`config.mk`:
```
export PLATFORM = asap7
export DESIGN_NAME = controlador_sinal
export DESIGN_NICKNAME = d
export VERILOG_FILES = /design/src/rtl/controlador_sinal_pkg.sv /design/src/rtl/controlador_sinal.sv
export SDC_FILE = /design/constraint.sdc
export NUM_CORES = 1
export LEC_CHECK = 0
export ABC_AREA = 1
export BUFFER_PORTS_ARGS = -buffer_cell BUFx2_ASAP7_75t_R
export CORE_MARGIN = 3
export CORE_UTILIZATION = 46
export CORNER = BC
export DETAILED_ROUTE_END_ITERATION = 10
export PLACE_DENSITY = 0.73
export SYNTH_ARGS = -nofsm -noshare
export SYNTH_HDL_FRONTEND = slang
export SYNTH_SLANG_ARGS = --single-unit
```
`constraint.sdc`:
```
# times in ps, capacitances in fF
create_clock -name clk -period 200 [get_ports clk]
set_input_delay 10 -clock clk [delete_from_list [all_inputs] [get_ports clk]]
set_output_delay 10 -clock clk [all_outputs]
set_load 5 [all_outputs]
```
`src/rtl/controlador_sinal_pkg.sv`:
```
// Shared definitions for the output-side signal controller: state encoding and the
// default burst timing shared with the button front end.
package controlador_sinal_pkg;

   localparam logic [1:0] IDLE = 2'd0;
   localparam logic [1:0] ON   = 2'd1;
   localparam logic [1:0] GAP  = 2'd2;

   typedef enum logic [1:0] {
      StIdle = IDLE,
      StOn   = ON,
      StGap  = GAP
   } estado_e;

   localparam int unsigned OnCyclesDef  = 16;
   localparam int unsigned OffCyclesDef = 16;
   localparam int unsigned MaxPendDef   = 7;

   function automatic int unsigned max_u(input int unsigned a, input int unsigned b);
      return (a > b) ? a : b;
   endfunction

endpackage

```
`src/rtl/controlador_sinal.sv`:
```
// Turns one-cycle event pulses into active-low bursts (ON low, then OFF high gap),
// queueing events that arrive mid-burst in a saturating pending counter.
module controlador_sinal
   import controlador_sinal_pkg::*;
#(
   parameter int unsigned ON_CYCLES  = OnCyclesDef,
   parameter int unsigned OFF_CYCLES = OffCyclesDef,
   parameter int unsigned MAX_PEND   = MaxPendDef
) (
   input  logic clk,
   input  logic rst_n,
   input  logic pulso_in,
   output logic sinal_out,
   output logic ocupado
);

   localparam int unsigned CntW  = max_u(1, $clog2(max_u(ON_CYCLES, OFF_CYCLES)));
   localparam int unsigned PendW = max_u(1, $clog2(MAX_PEND + 1));

   localparam logic [CntW-1:0]  OnLast  = CntW'(ON_CYCLES - 1);
   localparam logic [CntW-1:0]  OffLast = CntW'(OFF_CYCLES - 1);
   localparam logic [PendW-1:0] PendMax = PendW'(MAX_PEND);

   estado_e          estado_q, estado_d;
   logic [CntW-1:0]  cnt_q, cnt_d;
   logic [PendW-1:0] pend_q, pend_d;
   logic             sinal_d, ocupado_d;

   always_comb begin
      estado_d = estado_q;
      cnt_d    = cnt_q;
      pend_d   = pend_q;
      case (estado_q)
         StIdle: begin
            if (pulso_in) begin
               estado_d = StOn;
               cnt_d    = '0;
            end
         end
         StOn: begin
            if (pulso_in && pend_q != PendMax) pend_d = pend_q + 1'b1;
            if (cnt_q == OnLast) begin
               estado_d = StGap;
               cnt_d    = '0;
            end else begin
               cnt_d = cnt_q + 1'b1;
            end
         end
         StGap: begin
            if (cnt_q == OffLast) begin
               cnt_d = '0;
               // A pulse on the last gap cycle cancels the dequeue, even when saturated.
               if (pend_q != '0) begin
                  estado_d = StOn;
                  pend_d   = pulso_in ? pend_q : pend_q - 1'b1;
               end else if (pulso_in) begin
                  estado_d = StOn;
               end else begin
                  estado_d = StIdle;
               end
            end else begin
               cnt_d = cnt_q + 1'b1;
               if (pulso_in && pend_q != PendMax) pend_d = pend_q + 1'b1;
            end
         end
         default: begin
            estado_d = StIdle;
            cnt_d    = '0;
         end
      endcase
      sinal_d   = (estado_d != StOn);
      ocupado_d = (estado_d != StIdle) || (pend_d != '0);
   end

   always_ff @(posedge clk or negedge rst_n) begin
      if (!rst_n) begin
         estado_q  <= StIdle;
         cnt_q     <= '0;
         pend_q    <= '0;
         sinal_out <= 1'b1;
         ocupado   <= 1'b0;
      end else begin
         estado_q  <= estado_d;
         cnt_q     <= cnt_d;
         pend_q    <= pend_d;
         sinal_out <= sinal_d;
         ocupado   <= ocupado_d;
      end
   end

endmodule

```
==> results.yml, run 1 <==
clocking:
  root_buffer: "BUFx2"
  htreeDepth: 1
  clkLatencyLatePin_ps: 30
  cts_buffers: 3
  cts_hold_buffers: 2
  clk_path_buf_depth: 2
  post_cts_resized: 0
  clock-sinks: 11
  postCtsSetupRepairBufs: 0
  cts_tree: "done"
  path_clk_slew_ps: 18
synthesis:
  synth.cell_area_um2: 11.7
  synth_most_common_cell: "INVx1"
  synth_top_area_cell: "DFFASRHQNx1"
  synth_xor_area_share_pct: 4.10
  yosys_register_bits: 11
  synthFlopType: "DFFASRHQNx1"
  yosys.area_share.simple_pct: 31.7
  syn_inst: 87
  synthDistinctLibCells: 21
  synth_area_leaders: "DFFASRHQNx1, AOI21x1, NAND2x1"
  async_reset_ff_share_pct: 100
  ys_warn_count: 1
  synth_compound_area_share_pct: 17.3
  synthTopCellsByCount: "INVx1, DFFASRHQNx1, NAND2x1"
  synth_top_area_share_pct: 35.6
  yosysSeqAreaShare_pct: 35.6
  synth_comb_area_leader: "simple AND/OR/NAND/NOR gates"
  syn_avg_cell_area_um2: 0.135
  synthAdderAreaFrac_pct: 0
setup_path:
  reg2reg_to: "ocupado"
  critPathMaxStageDelay_ps: 64
  path_cells: "NAND2x1 -> NOR2x1 -> NAND2x1 -> NAND2x1 -> NAND3x1 -> NOR2x2 -> NAND2x2"
  worstSetupStartpointType: "flip-flop"
  rr_worst_depth: 7
  endpoint_kind: "flip-flop"
  crit_type: "flip-flop to flip-flop"
  r2r_start: "pend_q[0]"
  crit_fanout: 6
  cpMaxStageDelayCell: "DFFASRHQNx1"
  arrival_ps: 192
  cp.required_ps: 218
  cpMostUsedCell: "NAND2x1"
  r2r_slack_ps: 26
global_routing:
  grt_use_total_pct: 1.89
  grt.overflow.total: 0
  grt_pass1_vias: 680
  grt_pass1_wl_um: 304
  use_m2_pct: 3.64
  top_usage_layer: "M3"
  m3_usage_pct: 4.05
  use_m4_pct: 1.20
  grt_start_max_net_pins: 12
sta:
  tns_ps: 0
  relSlewSlack_pct: 82.9
  rsz0062_at_grt: "no"
  setup_viol: 0
  maxSlewViolCount: 0
  finalCriticalPeriod_ps: 174
  hold_viol_final: 0
  layout_setup_ws_ps: 26.0
  period_share_pct: 87.0
  fmax_ghz: 5.75
  fin_skew_ps: 1.82
  worst_slew_pin_slew_ps: 54.7
cells_and_area:
  nFillCells: 136
  final_cell_count_no_fill: 138
  syn_to_final_growth_pct: 16.0
  fin_util_pct: 59.0
  diodes: 0
  drive_gt1_share_pct: 28.8
  fin_nets: 108
job:
  maxCapViolCount: 0
place:
  hpwlAfterDp_um: 146
  dp.cells: 132
  gp_congestion: 0.488
  dp_slack_ps: 29.8
  io_buffers: 4
route:
  firstDrtPassIters: 2
  wirelength_um: 171
  m4WireLength_um: 15
  drt-vias-per-instance: 4.96
  ant_nets: 0
  drc: 0
  wire_per_inst_um: 1.24
  m3_length_um: 93
  dr.first_iter.drc_count: 13
  vias: 685
  m2_length_um: 61
floorplanning:
  die_area_um2: 122
  die_y_um: 11.0
  die_x_um: 11.0
  start_util_pct: 50.9
  core_um2: 23.1
  rows: 17
  ioPinCount: 5
power:
  design_power_total_w: 0.000462
  vdd_drop_max_v: 0.00767
  powerDensity_nw_per_um2: 34000
  p_leak_nw: 6.98
min_path:
  min_path_type: "primary input to asynchronous set/reset pin"
outcome:
  status: "finished clean"
[where the power goes]
part           leakage, nW  switching, W  internal (W)
logic                 5.31      0.000127     0.0000951
registers             1.31     0.0000366      0.000117
clock network        0.359     0.0000320     0.0000537
[metal layers]
metal | vias up | share of wire [%]
M7 | - | 0
M6 | 0 | 0
M5 | 0 | 0
M4 | 2 | 8.8
M3 | 16 | 54
M2 | 380 | 36
M1 | 287 | -
[registers in the layout, summed over array words and instances (netlist names)]
signal     cells
pend_q         3
ocupado        1
sinal_out      1
estado_q       2
cnt_q          4
[worst max path at each step]
stage                         start  cells after the start       to
after CTS                 pend_q[0]                      7  ocupado
after detailed placement  pend_q[0]                      7  ocupado
final                     pend_q[0]                      7  ocupado
after global routing      pend_q[0]                      7  ocupado
after floorplan            cnt_q[1]                      8  ocupado
after global placement    pend_q[0]                      7  ocupado
[layout by cell type (no fill, tap or decap)]
master,instances
INVx3,1
NOR2x2,5
AND2x2,2
INVx4,1
NOR2x1,8
AO21x1,2
NAND2x2,4
AOI21x1,7
AO22x1,1
INVx2,2
BUFx12,1
TIEHIx1,11
DFFASRHQNx1,11
INVx1,13
XOR2x2,1
XNOR2x2,2
NAND3x1,3
OA21x2,2
BUFx2,9
OAI21x1,6
AND3x1,3
NAND2x1,9
[kinds of logic (layout without fill, tap and decap cells)]
kind of cell,count (synthesis),in the layout
AOI/OAI and AO/OA,18,18
other,1,11
buffers and inverters,20,27
DFF,11,11
and+or+nand+nor,34,34
xor gates and xnor gates,3,3
[worst max-delay path: cells and delay by family (launching register included)]
kind             cells  cell delay (ps)
flip-flops           1               64
AND/OR/NAND/NOR      7               96
[final cells by class]
class / instances / area [um2] / share of cell area (%)
tap: 34 / 0.991 / 7.29
inverter: 17 / 0.846 / 6.22
tie: 11 / 0.481 / 3.54
timing repair buffer: 6 / 0.437 / 3.22
clock buffer: 4 / 0.452 / 3.32
sequential: 11 / 4.17 / 30.7
multi-input combinational: 55 / 6.23 / 45.8
[stage by stage]
stage                     hold slack (ps)  area (um2)
after global routing                 1.15        13.6
after CTS                           0.846        13.6
after global placement               14.6        13.0
after detailed placement             14.5        13.0
final                                1.19        13.6
after floorplan                     -15.8        12.2
No activity file was read; power rests on OpenSTA's default activity.
==> inputs of run 2 (changes only) <==
BUFFER_PORTS_ARGS = -buffer_cell BUFx3_ASAP7_75t_R   (was -buffer_cell BUFx2_ASAP7_75t_R)
CTS_BUF_LIST = BUFx8_ASAP7_75t_R   (was not set)
==> run 2 against run 1 <==
- register-to-register slack about the same
- sequential power about the same
- clock power increased by 17%
- critical path type unchanged
- largest cell class unchanged
==> results.yml, run 2 (synthesis gave the netlist of run 1 again) <==
outcome:
  status: "finished clean"
setup_path:
  crit_type: "flip-flop to flip-flop"
  cp.required_ps: 219
  path_cells: "NAND2x1 -> NOR2x1 -> NOR2x1 -> NAND2x1 -> NAND3x1 -> NOR2x2 -> NAND2x2"
  arrival_ps: 192
  critPathMaxStageDelay_ps: 62
  worstSetupStartpointType: "flip-flop"
  crit_fanout: 6
  cpMaxStageDelayCell: "DFFASRHQNx1"
  endpoint_kind: "flip-flop"
sta:
  setup_viol: 0
  rsz0062_at_grt: "no"
  hold_viol_final: 0
  tns_ps: 0
  worst_slew_pin_slew_ps: 55.9
  maxSlewViolCount: 0
  finalCriticalPeriod_ps: 173
  period_share_pct: 86.3
  relSlewSlack_pct: 82.5
  fmax_ghz: 5.79
  fin_skew_ps: 1.05
floorplanning:
  die_y_um: 11.0
  die_x_um: 11.0
  die_area_um2: 122
  start_util_pct: 50.9
  ioPinCount: 5
  rows: 17
  core_um2: 23.1
power:
  switching_share_pct: 41.0
  comb_power_share_pct: 47.0
  powerDensity_nw_per_um2: 34900
  pwr-share-seq_pct: 32.2
  p_leak_nw: 7.21
  vdd_drop_max_v: 0.0102
  design_power_total_w: 0.000481
  p_int_w: 0.000284
  clockPowerShare_pct: 20.8
  p_sw_w: 0.000197
route:
  vias: 703
  dr.first_iter.drc_count: 5
  m3_length_um: 99
  firstDrtPassIters: 2
  drc: 0
  m4WireLength_um: 15
  ant_nets: 0
  wirelength_um: 178
  drt-vias-per-instance: 5.09
  wire_per_inst_um: 1.29
  m2_length_um: 61
global_routing:
  grt_start_max_net_pins: 12
  grt_pass1_vias: 753
  grt_use_total_pct: 1.95
  grt_pass1_wl_um: 315
  grt.overflow.total: 0
clocking:
  postCtsSetupRepairBufs: 0
  cts_buffers: 3
  clock-sinks: 11
  clkLatencyLatePin_ps: 32
  path_clk_slew_ps: 9
  clk_path_buf_depth: 2
  root_buffer: "BUFx8"
  htreeDepth: 1
  post_cts_resized: 0
  cts_tree: "done"
cells_and_area:
  top_register: "cnt_q"
  fin_nets: 108
  final_common_cell: "INVx1"
  largest_reg_flops: 4
  mostFrequentLayoutCells: "INVx1, DFFASRHQNx1, TIEHIx1, NAND2x1, NOR2x1"
  diodes: 0
  drive_gt1_share_pct: 27.9
  syn_to_final_growth_pct: 17.5
  nFillCells: 121
  reg.largest.list: "cnt_q: 4 flops, pend_q: 3 flops, estado_q: 2 flops"
place:
  gp_congestion: 0.472
  io_buffers: 4
  hpwlAfterDp_um: 148
min_path:
  min_path_type: "primary input to asynchronous set/reset pin"
job:
  maxCapViolCount: 0
[run 2: path summary, 6_finish.rpt]
path | start | endpoint | slack, ps | depth (start not counted)
setup / recovery | pend_q[0] | ocupado | 27 | 7
hold / removal | rst_n | cnt_q[2] | 0.8 | 3
setup reg to reg | pend_q[0] | ocupado | 27 | 7
hold reg to reg | cnt_q[1] | cnt_q[1] | 44 | 1
max in group asynchronous | rst_n | sinal_out | 175 | 3
min in group clk | pulso_in | pend_q[1] | 14 | 5
[run 2: power groups by stage]
stage               clock, W  sequential [W]  combinational, W
floorplan                  0        0.000139          0.000238
global placement           0        0.000156          0.000222
detailed placement         0        0.000156          0.000225
CTS                 0.000100        0.000155          0.000227
global route        0.000103        0.000157          0.000237
finish              0.000100        0.000155          0.000226
[run 2: worst max-delay path: cells and delay by family, from the launching register on]
| kind | cells | cell delay [ps] |
|---|---|---|
| flops | 1 | 62 |
| simple gates | 7 | 96 |
[run 2: what timing repair did]
item / CTS / global route
endpoints found under the hold margin: 11 / 0
hold buffers: 2 / 0
setup endpoints to repair: 0 / 0
[run 2: layout make-up]
type,instances,area (um2),area share [%]
inverter,17,0.846,6.14
timing repair buffer,6,0.496,3.60
multi-input combinational,55,6.23,45.2
sequential,11,4.17,30.3
clock inverter,1,0.0437,0.317
tap,34,0.991,7.20
tie,11,0.481,3.49
clock buffer,3,0.525,3.81
[run 2: routing by layer]
metal / global-route usage (%) / share of wire (%) / up-vias
M7: 0 / 0 / -
M6: 0 / 0 / 0
M5: 0.295 / 1.1 / 0
M4: 1.36 / 8.4 / 6
M3: 4.37 / 56 / 20
M2: 3.39 / 34 / 390
M1: - / - / 287
[run 2: per-stage QoR]
step / setup WS (ps) / std cells / area (um2) / hold slack, ps / util (%)
6_report: 27.4 / 138 / 13.8 / 0.794 / 59.8
5_1_grt: 19.4 / 138 / 13.8 / 2.20 / 59.8
4_1_cts: 27.5 / 138 / 13.8 / 1.51 / 59.8
3_5_place_dp: 28.3 / 132 / 13.1 / 14.4 / 56.7
3_3_place_gp: 29.1 / 132 / 13.1 / 14.5 / 56.7
2_1_floorplan: 38.5 / 97 / 12.2 / -15.8 / -
==> inputs of run 3 (changes only) <==
BUFFER_PORTS_ARGS = -buffer_cell BUFx4_ASAP7_75t_R   (was -buffer_cell BUFx3_ASAP7_75t_R)
==> run 3 against run 2 <==
- critical endpoint unchanged
- sequential cell count unchanged
- global-route usage about the same
- critical path type unchanged
- cell count unchanged
- non-clock buffer count unchanged
- sequential share of layout area down 0.13 points
- hold slack improved by 6.1 ps
- clock skew is 0.40 ps lower
==> results.yml, run 3 (synthesis gave the netlist of run 1 again) <==
outcome:
  status: "finished clean"
sta:
  relSlewSlack_pct: 82.7
  layout_setup_ws_ps: 27.0
  period_share_pct: 86.5
  hold_viol_final: 0
  setup_viol: 0
  finalCriticalPeriod_ps: 173
  worst_slew_pin_slew_ps: 55.2
  fin_skew_ps: 0.650
  rsz0062_at_grt: "no"
  fmax_ghz: 5.78
  fin_hold_ws_ps: 6.86
  maxSlewViolCount: 0
  tns_ps: 0
power:
  pwr-share-seq_pct: 32.3
  p_leak_nw: 7.28
  p_int_w: 0.000285
  vdd_drop_max_v: 0.00957
  switching_share_pct: 40.7
  comb_power_share_pct: 46.9
  p_sw_w: 0.000196
  powerDensity_nw_per_um2: 34700
  clockPowerShare_pct: 20.8
route:
  firstDrtPassIters: 2
  m4WireLength_um: 19
  m2_length_um: 59
  wire_per_inst_um: 1.25
  wirelength_um: 172
  dr.first_iter.drc_count: 23
  drt-vias-per-instance: 5.09
  vias: 702
  m3_length_um: 89
  ant_nets: 0
  drc: 0
clocking:
  root_buffer: "BUFx8"
  cts_tree: "done"
  clk_path_buf_depth: 2
  htreeDepth: 1
  cts_hold_buffers: 2
  postCtsSetupRepairBufs: 0
  clkLatencyLatePin_ps: 32
  path_clk_slew_ps: 9
  post_cts_resized: 0
  clock-sinks: 11
  cts_buffers: 3
global_routing:
  grt.overflow.total: 0
  grt_use_total_pct: 1.91
  grt_pass1_vias: 688
  grt_pass1_wl_um: 301
  grt_start_max_net_pins: 12
setup_path:
  worst-path-buf-inv: 0
  arrival_ps: 192
  reg2reg_to: "ocupado"
  r2r_start: "pend_q[0]"
  cpLargestDelayFamily: "simple AND/OR/NAND/NOR gates"
  worstSetupStartpointType: "flip-flop"
  crit_fanout: 6
  path_cells: "NAND2x1 -> NOR2x1 -> NOR2x1 -> NAND2x1 -> NAND3x1 -> NOR2x2 -> NAND2x2"
  rr_worst_depth: 7
  cp.depth: 7
  r2r_slack_ps: 27
  endpoint_kind: "flip-flop"
  cp.required_ps: 219
  critPathMaxStageDelay_ps: 62
  crit_type: "flip-flop to flip-flop"
  cpMaxStageDelayCell: "DFFASRHQNx1"
cells_and_area:
  design_area_um2: 13.8
  syn_to_final_growth_pct: 18.0
  final_common_cell: "INVx1"
  multi_input_area_um2: 6.23
  drive_gt1_share_pct: 27.9
  top_register: "cnt_q"
  register_area_um2: 4.17
  mostFrequentLayoutCells: "INVx1, DFFASRHQNx1, TIEHIx1, NAND2x1, NOR2x1"
  largest_reg_flops: 4
  fin_nets: 108
  nFillCells: 125
  reg.largest.list: "cnt_q: 4 flops, pend_q: 3 flops, estado_q: 2 flops"
  diodes: 0
place:
  gp_congestion: 0.472
  dpl_cell_area_um2: 13.1
  io_buffers: 4
  hpwlAfterDp_um: 141
  dp_slack_ps: 29.5
floorplanning:
  rows: 17
  ioPinCount: 5
  die_area_um2: 122
  start_util_pct: 50.9
  core_um2: 23.1
  die_x_um: 11.0
  die_y_um: 11.0
min_path:
  min_path_type: "primary input to asynchronous set/reset pin"
job:
  maxCapViolCount: 0
-- run 3: cell types whose count changed in the layout (fill, tap and decap cells not counted) --
cell   change
BUFx4      +4
BUFx3      -4
-- run 3: final cells by class --
| type | instances | area share [%] |
|---|---|---|
| clock inverters | 1 | 0.316 |
| multi-input cells | 55 | 45.0 |
| repair buffers | 6 | 4.00 |
| inverters | 17 | 6.11 |
| flip-flops and latches | 11 | 30.1 |
| well taps | 34 | 7.17 |
| clock buffers | 3 | 3.79 |
| tie cells | 11 | 3.48 |
-- run 3: power groups by stage --
| stage | logic, W | clock network (W) | registers (W) |
|---|---|---|---|
| 2_1_floorplan | 0.000238 | 0 | 0.000139 |
| 3_3_place_gp | 0.000223 | 0 | 0.000155 |
| 3_5_place_dp | 0.000225 | 0 | 0.000157 |
| 4_1_cts | 0.000227 | 0.000102 | 0.000156 |
| 5_1_grt | 0.000237 | 0.000105 | 0.000158 |
| 6_report | 0.000226 | 0.0000998 | 0.000155 |
-- run 3: worst max path at each step --
stage              end  slack [ps]      start
6_report       ocupado          27  pend_q[0]
5_1_grt        ocupado          18  pend_q[0]
4_1_cts        ocupado          28  pend_q[0]
3_5_place_dp   ocupado          30   cnt_q[1]
3_3_place_gp   ocupado          30  pend_q[0]
2_1_floorplan  ocupado          39   cnt_q[1]
-- run 3: routing by layer --
layer	GRT usage, %	vias to the layer above	part of all wire [%]
M2	3.70	384	34
M3	3.73	26	52
M6	0	0	0
M7	0	-	0
M1	-	287	-
M5	0.589	0	1.7
M4	1.30	5	11
-- run 3: stage by stage --
step	power [W]	std cells	util (%)
detailed placement	0.000382	132	56.9
finish	0.000481	138	60.0
floorplan	0.000377	97	-
global placement	0.000379	132	56.9
global route	0.000499	138	60.0
CTS	0.000485	138	60.0
-- run 3: worst register-to-register path, delay by kind of cell, from the launching register on --
kind | cells | stage delay (ps)
and+or+nand+nor | 7 | 98
DFF | 1 | 62
